**src/rtl/rx_ptp_parse_pkg.sv**
```systemverilog
// Shared constants for the XGMII receive-side PTP header parser:
// control codes, EtherTypes, header byte offsets, config bit indices, FSM encodings.
package rx_ptp_parse_pkg;

  localparam logic [7:0]  XGMII_START = 8'hFB;
  localparam logic [7:0]  XGMII_TERM  = 8'hFD;
  localparam logic [7:0]  XGMII_ERR   = 8'hFE;
  localparam logic [7:0]  XGMII_IDLE  = 8'h07;

  localparam logic [15:0] ETYPE_PTP  = 16'h88F7;
  localparam logic [15:0] ETYPE_VLAN = 16'h8100;

  // Byte positions counted from the first DA byte
  localparam logic [11:0] ETYPE_POS      = 12'd12;
  localparam logic [11:0] ETYPE_POS_VLAN = 12'd16;
  localparam logic [11:0] HDR_BASE       = 12'd14;
  localparam logic [11:0] HDR_BASE_VLAN  = 12'd18;

  // Offsets inside the PTP common header
  localparam logic [11:0] OFF_MSGTYPE = 12'd0;
  localparam logic [11:0] OFF_VERSION = 12'd1;
  localparam logic [11:0] OFF_FLAGS   = 12'd6;
  localparam logic [11:0] OFF_SPI     = 12'd20;
  localparam logic [11:0] OFF_SEQID   = 12'd30;
  localparam logic [11:0] OFF_LAST    = 12'd33;

  localparam int unsigned CFG_RX_TS_EN  = 8;
  localparam int unsigned CFG_RX_INT_EN = 9;

  localparam logic [1:0] ST_IDLE     = 2'd0;
  localparam logic [1:0] ST_HDR      = 2'd1;
  localparam logic [1:0] ST_WAIT_END = 2'd2;

  localparam logic [10:0] CNT_MAX = 11'd2047;

  function automatic logic [10:0] cnt_advance(input logic [10:0] c);
    return (c > CNT_MAX - 11'd8) ? CNT_MAX : c + 11'd8;
  endfunction

endpackage

```
**src/rtl/rx_xgmii_ctl_det.sv**
```systemverilog
// Per-lane XGMII control decode: start, terminate and error flags,
// plus the lowest lane carrying a terminate.
module rx_xgmii_ctl_det
  import rx_ptp_parse_pkg::*;
(
  input  logic [63:0] i_rxd,
  input  logic [7:0]  i_rxc,
  output logic [7:0]  o_start,
  output logic [7:0]  o_term,
  output logic [7:0]  o_err,
  output logic        o_term_any,
  output logic [2:0]  o_term_lane
);

  always_comb begin
    o_start     = '0;
    o_term      = '0;
    o_err       = '0;
    o_term_lane = '0;
    for (int unsigned n = 0; n < 8; n++) begin
      o_start[n] = i_rxc[n] && (i_rxd[8*n +: 8] == XGMII_START);
      o_term[n]  = i_rxc[n] && (i_rxd[8*n +: 8] == XGMII_TERM);
      o_err[n]   = i_rxc[n] && (i_rxd[8*n +: 8] == XGMII_ERR);
    end
    for (int unsigned n = 8; n > 0; n--) begin
      if (o_term[n-1]) o_term_lane = 3'(n - 1);
    end
    o_term_any = |o_term;
  end

endmodule

```
**src/rtl/rx_ptp_parse.sv**
```systemverilog
// XGMII receive PTP parser: timestamps SFD, extracts PTPv2 header fields, reports on /T/.
// Optional macro RX_PTP_VLAN_EN: skip a single 802.1Q tag before the EtherType check.
module rx_ptp_parse
  import rx_ptp_parse_pkg::*;
(
  input  logic         rx_clk,
  input  logic         rx_rst_n,
  input  logic         rx_clk_en_i,
  input  logic [63:0]  rxd_i,
  input  logic [7:0]   rxc_i,
  output logic [63:0]  rxd_o,
  output logic [7:0]   rxc_o,
  input  logic [79:0]  sfd_timestamp_i,
  input  logic [15:0]  sfd_timestamp_frac_ns_i,
  input  logic [31:0]  tsu_cfg_i,
  output logic         rxts_valid_o,
  output logic [79:0]  rx_timestamp_o,
  output logic [15:0]  rx_timestamp_frac_ns_o,
  output logic [79:0]  rx_sourcePortIdentity_o,
  output logic [15:0]  rx_flagField_o,
  output logic [15:0]  rx_seqId_o,
  output logic [3:0]   rx_messageType_o,
  output logic [3:0]   rx_majorSdoId_o,
  output logic [3:0]   rx_versionPTP_o,
  output logic [3:0]   rx_minorVersionPTP_o,
  output logic         int_rx_ptp_o
);

`ifdef RX_PTP_VLAN_EN
  localparam bit VLAN_SUPPORT = 1'b1;
`else
  localparam bit VLAN_SUPPORT = 1'b0;
`endif

  logic [1:0]  r_state;
  logic [10:0] r_cnt;
  logic        r_vlan;
  logic [79:0] r_sh_ts, r_sh_spi;
  logic [15:0] r_sh_frac, r_sh_flag, r_sh_seq;
  logic [3:0]  r_sh_msg, r_sh_major, r_sh_ver, r_sh_minor;

  logic [7:0]  w_start_l, w_term_l, w_err_l, w_err_mask;
  logic        w_term_any, w_err, w_unused;
  logic [2:0]  w_term_lane;
  logic [1:0]  w_state_n;
  logic        w_begin, w_report, w_vlan_n, w_et_fail, w_hdr_done;
  logic [79:0] w_spi_n;
  logic [15:0] w_flag_n, w_seq_n;
  logic [3:0]  w_msg_n, w_major_n, w_ver_n, w_minor_n;
  logic [11:0] v_idx, v_pos, v_base;
  logic [15:0] v_et;
  logic [7:0]  v_b;

  rx_xgmii_ctl_det u_ctl_det (
    .i_rxd       (rxd_i),
    .i_rxc       (rxc_i),
    .o_start     (w_start_l),
    .o_term      (w_term_l),
    .o_err       (w_err_l),
    .o_term_any  (w_term_any),
    .o_term_lane (w_term_lane)
  );

  // Error codes after the terminate lane belong to the inter-frame gap.
  always_comb begin
    w_err_mask = '0;
    for (int unsigned n = 0; n < 8; n++) begin
      w_err_mask[n] = !w_term_any || (3'(n) < w_term_lane);
    end
  end
  assign w_err    = |(w_err_l & w_err_mask);
  assign w_unused = ^{tsu_cfg_i[31:10], tsu_cfg_i[7:0], w_start_l[7:1]};

  // Header byte extraction; lane n of the current word is byte r_cnt+n.
  always_comb begin
    w_vlan_n   = r_vlan;
    w_spi_n    = r_sh_spi;
    w_flag_n   = r_sh_flag;
    w_seq_n    = r_sh_seq;
    w_msg_n    = r_sh_msg;
    w_major_n  = r_sh_major;
    w_ver_n    = r_sh_ver;
    w_minor_n  = r_sh_minor;
    w_et_fail  = 1'b0;
    w_hdr_done = 1'b0;
    v_idx      = '0;
    v_pos      = '0;
    v_base     = '0;
    v_et       = '0;
    v_b        = '0;
    if (r_state == ST_HDR) begin
      for (int unsigned n = 0; n < 8; n++) begin
        if (!rxc_i[n]) begin
          v_idx  = {1'b0, r_cnt} + 12'(n);
          v_b    = rxd_i[8*n +: 8];
          v_pos  = w_vlan_n ? ETYPE_POS_VLAN : ETYPE_POS;
          v_base = w_vlan_n ? HDR_BASE_VLAN : HDR_BASE;
          if (v_idx == v_pos) v_et[15:8] = v_b;
          if (v_idx == v_pos + 12'd1) begin
            v_et[7:0] = v_b;
            if (VLAN_SUPPORT && !w_vlan_n && (v_et == ETYPE_VLAN)) w_vlan_n = 1'b1;
            else if (v_et != ETYPE_PTP) w_et_fail = 1'b1;
          end
          if (v_idx == v_base + OFF_MSGTYPE) begin
            w_major_n = v_b[7:4];
            w_msg_n   = v_b[3:0];
          end
          if (v_idx == v_base + OFF_VERSION) begin
            w_minor_n = v_b[7:4];
            w_ver_n   = v_b[3:0];
          end
          if (v_idx == v_base + OFF_FLAGS)         w_flag_n[15:8] = v_b;
          if (v_idx == v_base + OFF_FLAGS + 12'd1) w_flag_n[7:0]  = v_b;
          for (int unsigned k = 0; k < 10; k++) begin
            if (v_idx == v_base + OFF_SPI + 12'(k)) w_spi_n[8*(9-k) +: 8] = v_b;
          end
          if (v_idx == v_base + OFF_SEQID)         w_seq_n[15:8] = v_b;
          if (v_idx == v_base + OFF_SEQID + 12'd1) w_seq_n[7:0]  = v_b;
          if (v_idx == v_base + OFF_LAST)          w_hdr_done = 1'b1;
        end
      end
    end
  end

  always_comb begin
    w_state_n = r_state;
    w_begin   = 1'b0;
    w_report  = 1'b0;
    case (r_state)
      ST_IDLE: begin
        if (w_start_l[0] && tsu_cfg_i[CFG_RX_TS_EN]) begin
          w_state_n = ST_HDR;
          w_begin   = 1'b1;
        end
      end
      ST_HDR, ST_WAIT_END: begin
        if (w_err) begin
          w_state_n = ST_IDLE;
        end else if (w_start_l[0]) begin
          w_begin   = tsu_cfg_i[CFG_RX_TS_EN];
          w_state_n = tsu_cfg_i[CFG_RX_TS_EN] ? ST_HDR : ST_IDLE;
        end else if (r_state == ST_HDR) begin
          if (w_term_any || w_et_fail) w_state_n = ST_IDLE;
          else if (w_hdr_done)         w_state_n = ST_WAIT_END;
        end else if (w_term_any) begin
          w_state_n = ST_IDLE;
          w_report  = 1'b1;
        end
      end
      default: w_state_n = ST_IDLE;
    endcase
  end

  always_ff @(posedge rx_clk) begin
    if (!rx_rst_n) begin
      r_state    <= ST_IDLE;
      r_cnt      <= '0;
      r_vlan     <= 1'b0;
      r_sh_ts    <= '0;
      r_sh_frac  <= '0;
      r_sh_spi   <= '0;
      r_sh_flag  <= '0;
      r_sh_seq   <= '0;
      r_sh_msg   <= '0;
      r_sh_major <= '0;
      r_sh_ver   <= '0;
      r_sh_minor <= '0;
      rxd_o      <= {8{XGMII_IDLE}};
      rxc_o      <= '1;
      rxts_valid_o            <= 1'b0;
      rx_timestamp_o          <= '0;
      rx_timestamp_frac_ns_o  <= '0;
      rx_sourcePortIdentity_o <= '0;
      rx_flagField_o          <= '0;
      rx_seqId_o              <= '0;
      rx_messageType_o        <= '0;
      rx_majorSdoId_o         <= '0;
      rx_versionPTP_o         <= '0;
      rx_minorVersionPTP_o    <= '0;
    end else begin
      rxts_valid_o <= 1'b0;
      if (rx_clk_en_i) begin
        rxd_o   <= rxd_i;
        rxc_o   <= rxc_i;
        r_state <= w_state_n;
        if (w_begin) begin
          r_cnt      <= '0;
          r_vlan     <= 1'b0;
          r_sh_ts    <= sfd_timestamp_i;
          r_sh_frac  <= sfd_timestamp_frac_ns_i;
          r_sh_spi   <= '0;
          r_sh_flag  <= '0;
          r_sh_seq   <= '0;
          r_sh_msg   <= '0;
          r_sh_major <= '0;
          r_sh_ver   <= '0;
          r_sh_minor <= '0;
        end else if (r_state != ST_IDLE) begin
          r_cnt      <= (w_state_n == ST_IDLE) ? '0 : cnt_advance(r_cnt);
          r_vlan     <= w_vlan_n;
          r_sh_spi   <= w_spi_n;
          r_sh_flag  <= w_flag_n;
          r_sh_seq   <= w_seq_n;
          r_sh_msg   <= w_msg_n;
          r_sh_major <= w_major_n;
          r_sh_ver   <= w_ver_n;
          r_sh_minor <= w_minor_n;
        end
        if (w_report) begin
          rxts_valid_o            <= 1'b1;
          rx_timestamp_o          <= r_sh_ts;
          rx_timestamp_frac_ns_o  <= r_sh_frac;
          rx_sourcePortIdentity_o <= r_sh_spi;
          rx_flagField_o          <= r_sh_flag;
          rx_seqId_o              <= r_sh_seq;
          rx_messageType_o        <= r_sh_msg;
          rx_majorSdoId_o         <= r_sh_major;
          rx_versionPTP_o         <= r_sh_ver;
          rx_minorVersionPTP_o    <= r_sh_minor;
        end
      end
    end
  end

  assign int_rx_ptp_o = rxts_valid_o & tsu_cfg_i[CFG_RX_INT_EN];

endmodule

```
**config.mk**
```make
export PLATFORM = ihp-sg13g2
export DESIGN_NAME = rx_ptp_parse
export DESIGN_NICKNAME = d
export VERILOG_FILES = /design/src/rtl/rx_ptp_parse_pkg.sv /design/src/rtl/rx_xgmii_ctl_det.sv /design/src/rtl/rx_ptp_parse.sv
export SDC_FILE = /design/constraint.sdc
export NUM_CORES = 1
export LEC_CHECK = 0
export BUFFER_PORTS_ARGS = -buffer_cell sg13g2_buf_2
export CAP_MARGIN = 30
export CORE_ASPECT_RATIO = 1.2
export CORE_UTILIZATION = 28
export DETAILED_ROUTE_END_ITERATION = 16
export GPL_ROUTABILITY_DRIVEN = 0
export PLACE_DENSITY = 0.49
export SYNTH_ARGS = -nofsm -noshare
export SYNTH_HDL_FRONTEND = slang
export SYNTH_SLANG_ARGS = --single-unit
```
**constraint.sdc**
```tcl
create_clock -name rx_clk -period 1.7 [get_ports rx_clk]
set_clock_uncertainty 0.2 [all_clocks]
set_input_delay 0 -clock rx_clk [delete_from_list [all_inputs] [get_ports rx_clk]]
set_output_delay 0 -clock rx_clk [all_outputs]
set_load 0.05 [all_outputs]
```
[Word level (Yosys, flattened, before mapping)]
Cells that the tools add are included.
Cells by class
  add/subtract/negate cells: 25
  order comparisons: 8
  eq/ne operators: 179
  muxes and demuxes: 344
  bitwise gates (word level): 2
  reductions and logical operators: 40
Operators by type and width (number)
  $eq A12 B12 Y1: 125
  $mux W8: 143
  $mux W80: 12
  $mux W16: 31
  $mux W4: 80
  $eq A11 B12 Y1: 19
  $eq A8 B8 Y1 const B: 17
  $ne A16 B16 Y1 const B: 8
  $mux W1: 55
  $add A11 B3 Y12 const B: 4
  $add A12 B3 Y12 const B: 4
  $eq A12 B7 Y1: 4
  $mux W11: 4
  $add A11 B2 Y12 const B: 2
  $add A12 B2 Y12 const B: 2
  $eq A12 B5 Y1: 2
  $eq A12 B6 Y1: 2
  $mux W3: 8
  $logic_and A1 B1 Y1: 18
  $reduce_or A8 Y1: 2
  $add A6 B1 Y7 const B: 2
  $mux W2: 7
  $add A11 B1 Y12 const B: 1
  $add A12 B1 Y12 const B: 1
  25 further kinds: 45
Word-level totals
  flip-flop bits (word level): 535
  input bits: 203
  output and inout port bits: 298
  word-level logic and storage cells: 622

[Longest topological paths before layout]
  word-level depth: 48
  mapped depth: 13
  gate-level depth less buffers: 7

[Modules after synthesis]
From an unflattened synthesis, not the netlist that was laid out.
Unflattened totals
  cell total of the unflattened synthesis: 2758
  area total of the unflattened synthesis: 51101.9 µm²
By module, submodules not included
  rx_ptp_parse: instances 1, cells an instance 2664, area each 50236.4 µm², seq. area each 26062.0 µm²
  rx_xgmii_ctl_det: instances 1, cells an instance 94, area each 865.5 µm², seq. area each 0.0 µm²

[Least setup slack after synthesis]
Ideal clock, no wire load.
  kind: register to register
  start point: reg r_cnt[8]
  end point: reg r_sh_seq[1]
  library setup time: 0.119 ns
  arrival: 1.392 ns
  setup slack: -0.011 ns
  cell stages (with the launch flop): 13
  buffers on the path: 5
  period minus slack after synthesis: 1.711 ns
  path through: dfrbpq_1 > buf_2 > nor3_1 > buf_2 > and2_1 > buf_1 > nand3_1 > buf_2 > nor2_1 > buf_2 > mux2_1 > mux2_1 > a21o_1
Between the ends
  longest elaborated chain between the ends: 21
  elaborated cells between the ends (all ways): 35
Ends and longest elaborated chain
  start, declared: RTL line rx_ptp_parse.sv:36  | logic [10:0] r_cnt;
  start signal, assigned: RTL line rx_ptp_parse.sv:199  | r_cnt <= (w_state_n == ST_IDLE) ? '0 : cnt_advance(r_cnt);
  branches (longest 17 deep; another with $add A11 B1 Y12)
  $mux W16 *: RTL line rx_ptp_parse.sv:93  | if (!rxc_i[n]) begin
  $mux W16 *: RTL line rx_ptp_parse.sv:91  | if (r_state == ST_HDR) begin
  $mux W16 *: RTL line rx_ptp_parse.sv:198  | end else if (r_state != ST_IDLE) begin
  $mux W16 *: RTL line rx_ptp_parse.sv:186  | if (w_begin) begin
  end signal, assigned: RTL line rx_ptp_parse.sv:203  | r_sh_seq <= w_seq_n;
  end, declared: RTL line rx_ptp_parse.sv:39  | logic [15:0] r_sh_frac, r_sh_flag, r_sh_seq;
Mark *: on every way between the ends. The select of a mux whose other input is x is not followed.
A chain may end at the register's enable or synchronous reset.

[Final worst setup path]
  start point: in rxd_i[35]
  end point: reg r_cnt[1]
Between the ends
  longest elaborated chain between the ends: 30
  elaborated cells between the ends (all ways): 74
Ends and longest elaborated chain
  start, declared: RTL line rx_ptp_parse.sv:9  | input logic [63:0] rxd_i,
  $mux W8: RTL line rx_ptp_parse.sv:98  | if (v_idx == v_pos) v_et[15:8] = v_b;
  $mux W8: RTL line rx_ptp_parse.sv:93
  $mux W8: RTL line rx_ptp_parse.sv:91
  $mux W16: RTL line rx_ptp_parse.sv:93
  $mux W8: RTL line rx_ptp_parse.sv:98
  $mux W8: RTL line rx_ptp_parse.sv:93
  $mux W8: RTL line rx_ptp_parse.sv:91
  $mux W16: RTL line rx_ptp_parse.sv:93
  (+14 left out)
  $mux W2: RTL line rx_ptp_parse.sv:142  | end else if (r_state == ST_HDR) begin
  $mux W2: RTL line rx_ptp_parse.sv:139  | end else if (w_start_l[0]) begin
  $mux W2: RTL line rx_ptp_parse.sv:137  | if (w_err) begin
  $pmux W2 S2: RTL line rx_ptp_parse.sv:129  | case (r_state)
  $logic_not A2 Y1: RTL line rx_ptp_parse.sv:199
  $mux W11: RTL line rx_ptp_parse.sv:199
  $mux W11: RTL line rx_ptp_parse.sv:198
  $mux W11: RTL line rx_ptp_parse.sv:186
Parallel ways exist; a longest one is shown, timed or not. The select of a mux whose other input is x is not followed.

==> summary.md <==
The run finished, with violations left. The final reports fail on fanout limit, setup timing. The buffering stage count on the worst path with inverters included is 6. The minimum clock period after layout was 1760 ps. The kind of cell with the highest combined delay along the critical path is buffers and inverters. The number of max-fanout violations in the final report is 1. The finished cells cover 76,000 um2.

The kind of critical path was primary input to flip-flop. The logs give 7700 nW for the leakage component of the power and 0 for the number of nets with antenna violations after routing. Net total in the final layout: 4,885.

The worst-margin pin slew was 393 ps. Total number of clock tree sinks: 532. After synthesis, the mean cell area works out to 18.1 um2. Derived from the worst setup path, the maximum achievable clock frequency is 0.569 GHz. The area occupied by multi-input gates is 21,900 um2. The repair_antennas step left the layout with diodes totalling 0. The number of different library cells used by synthesis comes to 31. Of the cells placed in the final design, the portion with a size suffix greater than 1 is 30.0%. The tools report the total number of yosys warnings as 1. TritonCTS built the clock tree. Final worst slack: -56.6 ps.

The longest individual stage delay on the worst path came out at 390 ps. STA classifies the critical path endpoint as a flip-flop. TritonCTS created 84 clock buffers.

The biggest area consumer among synthesized cells was sg13g2_dfrbpq_1. During tapcell insertion the tool placed 0 well taps. The routed design has 151,000 um of wire. For this configuration, the core starts out at a cell density of 28.2%. Dividing the detail-routed via count by the number of cells gives 5.35.

For the required time of the critical path, the log shows 1720 ps. The total die area came out at 223,000 um2. The routed layout has 25,133 vias.

The tool flagged a number of max-cap violations equal to 0. The floorplan has 126 rows. The initial antenna violation count was 3. For this run, the detailed router's first-pass iteration total came to 4.

Entering global routing, the biggest net connects 17 pins. The number of pins with negative max-slew slack in the final report is 0, and the x dimension of the die is 434 um. After the first detailed-routing iteration, the DRC count stood at 1,178. The signal on the critical path passes through buf_2 -> dlygate4sd3_1 -> buf_2 -> nand4_1 -> buf_1 -> o21ai_1 -> nand4_1 -> a21oi_2 -> buf_1 -> nand3_1 -> buf_4 -> a21oi_2.

The synthesized design contains 532 register bits. For the final HPWL from detailed placement, the log shows 115,000 um. Pin placement for this block handled 501 I/O pins. Number of global-route vias before repair: 26,089. The tools report the sequential area share after synthesis as 48.6%. By area the synthesized netlist is led by sg13g2_dfrbpq_1 (49%), sg13g2_mux2_1 (8.2%), sg13g2_a21oi_2 (5.9%), sg13g2_nand2_2 (4.3%), sg13g2_buf_16 (3.9%). After filler insertion, the fill cell instance count of the layout stands at 11,766.

In this run the worst path has a maximum fanout of 7. In the synthesized netlist, the number of instances is 2,957. The all-layer global routing usage was 8.54%.

The tools report the number of endpoints failing setup at the final stage as 15. The floorplan step defined a core boundary enclosing 190,000 um2. Kind of start point of the critical path: a primary input. The synthesized area was 53,600 um2; the fraction of post-synthesis cell area in the top cell type by area was 48.6%. The first global-routing pass estimated 214,000 um of wire. The cell area power density was 412 nW/um2.

The run gives 73.2 ps as the worst hold slack. Total power for the finished layout comes to 0.0313 W. In the final timing run, aggregate negative setup slack is -422 ps. Clock-pin slew on the worst setup and hold paths: 30 ps. The placed instances occupy a cell area of 64,400 um2. STA puts the critical path data arrival time at 1770 ps. The final number of hold-violating endpoints was 0.

The tree is rooted in a sg13g2_buf_16. The maximum clock insertion buffer count was 3; the CTS H-tree depth was 4. The worst vdd rail ir drop was 0.00726 V; the detail-routed net length per standard cell was 32.2 um.

The area growth from synthesis to layout is 41.8%. The run gives 26,100 um2 as the total area of sequential cells. The cell with the biggest individual delay on the critical path is sg13g2_dlygate4sd3_1. For this run the aggregate overflow at the end of global routing stands at 0. At the later pin of the worst-skew pair, clock insertion delay measures 360 ps. The worst hold path belongs to the class primary input to output pin.

In the routed design, unresolved DRC markers number 0. In this run the tightest slew margin relative to its limit is 84.3%. The die is 514 um tall.

Setup repair after global routing could not meet its margin everywhere. At the placement stage, the worst setup path has a slack of -724 ps. During placement, the flow inserted port buffers numbering 470.

In the finished design, the share of the clock period the worst path needs comes to 103%.
==> worst min-delay path, delay by kind of cell <==
family	cells	cell delay, ps
simple gates	1	80
buf+inv	2	200
==> area by class of cell <==
type	count	share of cell area, %
clock buffer	97	5.79
clock inverter	1	0.0143
inverter	151	1.08
multi-input combinational	1945	28.8
sequential	532	34.3
tie	532	5.08
timing repair buffer	1436	24.9
==> sequential cells by signal, indices dropped and copies added (netlist names), 8 cells and up <==
register                 flops
r_sh_ts                     80
r_sh_spi                    80
r_cnt                        9
r_sh_flag                   16
rx_seqId_o                  16
r_sh_seq                    16
rx_timestamp_frac_ns_o      16
rx_sourcePortIdentity_o     80
rxc_o                        8
rx_timestamp_o              80
rx_flagField_o              16
rxd_o                       64
r_sh_frac                   16
==> cell families (layout without fill, tap and decap cells) <==
logic type             count (synthesis)  count (layout)  synth area share, %
muxes                                243             243                 8.23
AOI/OAI and AO/OA                    639             639                 14.0
DFF                                  532             532                 48.6
buffers and inverters                479            1685                 11.0
and+or+nand+nor                     1063            1063                 18.2
other                                  1             532               0.0135
==> per-stage QoR <==
stage | std cells | util [%]
finish | 4694 | 40.0
global route | 4694 | 40.0
CTS | 4650 | 39.0
detailed placement | 4240 | 33.9
global placement | 4237 | 33.9
floorplan | 3488 | -
==> path summary, 6_finish.rpt <==
| kind | startpoint | to | slack (ps) | depth (start not counted) |
|---|---|---|---|---|
| max | rxd_i[35] | r_cnt[1] | -60 | 12 |
| min | tsu_cfg_i[9] | int_rx_ptp_o | 70 | 3 |
| max reg2reg | r_cnt[3] | r_cnt[1] | 10 | 10 |
| min reg2reg | r_sh_frac[12] | rx_timestamp_frac_ns_o[12] | 80 | 2 |
==> cell usage after synthesis <==
cell type          n
sg13g2_a21o_1    130
sg13g2_a21oi_1   162
sg13g2_a21oi_2   219
sg13g2_a221oi_1    5
sg13g2_and2_1      9
sg13g2_and3_1      1
sg13g2_and4_1      3
sg13g2_buf_1     130
sg13g2_buf_16     46
sg13g2_buf_2      77
sg13g2_buf_4      46
sg13g2_buf_8      29
sg13g2_dfrbpq_1  532
sg13g2_inv_1     151
sg13g2_mux2_1    243
sg13g2_nand2_1   200
sg13g2_nand2_2   210
sg13g2_nand2b_1  227
sg13g2_nand3_1   155
sg13g2_nand3b_1    5
sg13g2_nand4_1    31
sg13g2_nor2_1     54
sg13g2_nor2b_1    11
sg13g2_nor3_1    132
sg13g2_nor3_2      1
sg13g2_nor4_1     17
sg13g2_nor4_2      1
sg13g2_o21ai_1   123
sg13g2_or2_1       1
sg13g2_or4_1       5
sg13g2_tiehi       1
==> metal layers <==
layer	vias up	part of all wire [%]	global-route usage (%)	wire, um
Metal5	-	0.014	0	21
Metal1	13325	-	-	-
Metal2	11425	56	21.7	83900
Metal3	381	42	13.1	64000
Metal4	2	2.0	0.0894	3080
==> report_power, final <==
| group | internal, W | switching, W |
|---|---|---|
| clock network | 0.00828 | 0.00427 |
| registers | 0.0170 | 0.0000379 |
| logic | 0.000720 | 0.000953 |
==> layout by cell type (no fill, tap or decap), types with 149 or more instances in the layout <==
cell type and n:
sg13g2_buf_2 561, sg13g2_tiehi 532, sg13g2_dfrbpq_1 525, sg13g2_buf_1 320
sg13g2_dlygate4sd3_1 302, sg13g2_mux2_1 243, sg13g2_a21oi_2 228, sg13g2_nand2b_1 226
sg13g2_nand2_2 219, sg13g2_nand2_1 191, sg13g2_nand3_1 155, sg13g2_a21oi_1 153
sg13g2_inv_1 151, sg13g2_buf_8 149
==> what timing repair did <==
item / CTS / global route
endpoints found under the hold margin: 295 / 2
hold buffers: 299 / 4
setup endpoints to repair: 384 / 384
pin swaps: 14 / 127
gates resized for setup: 38 / 169
setup buffers: 15 / 49
Note: power is estimated with default switching activity, not from simulation.
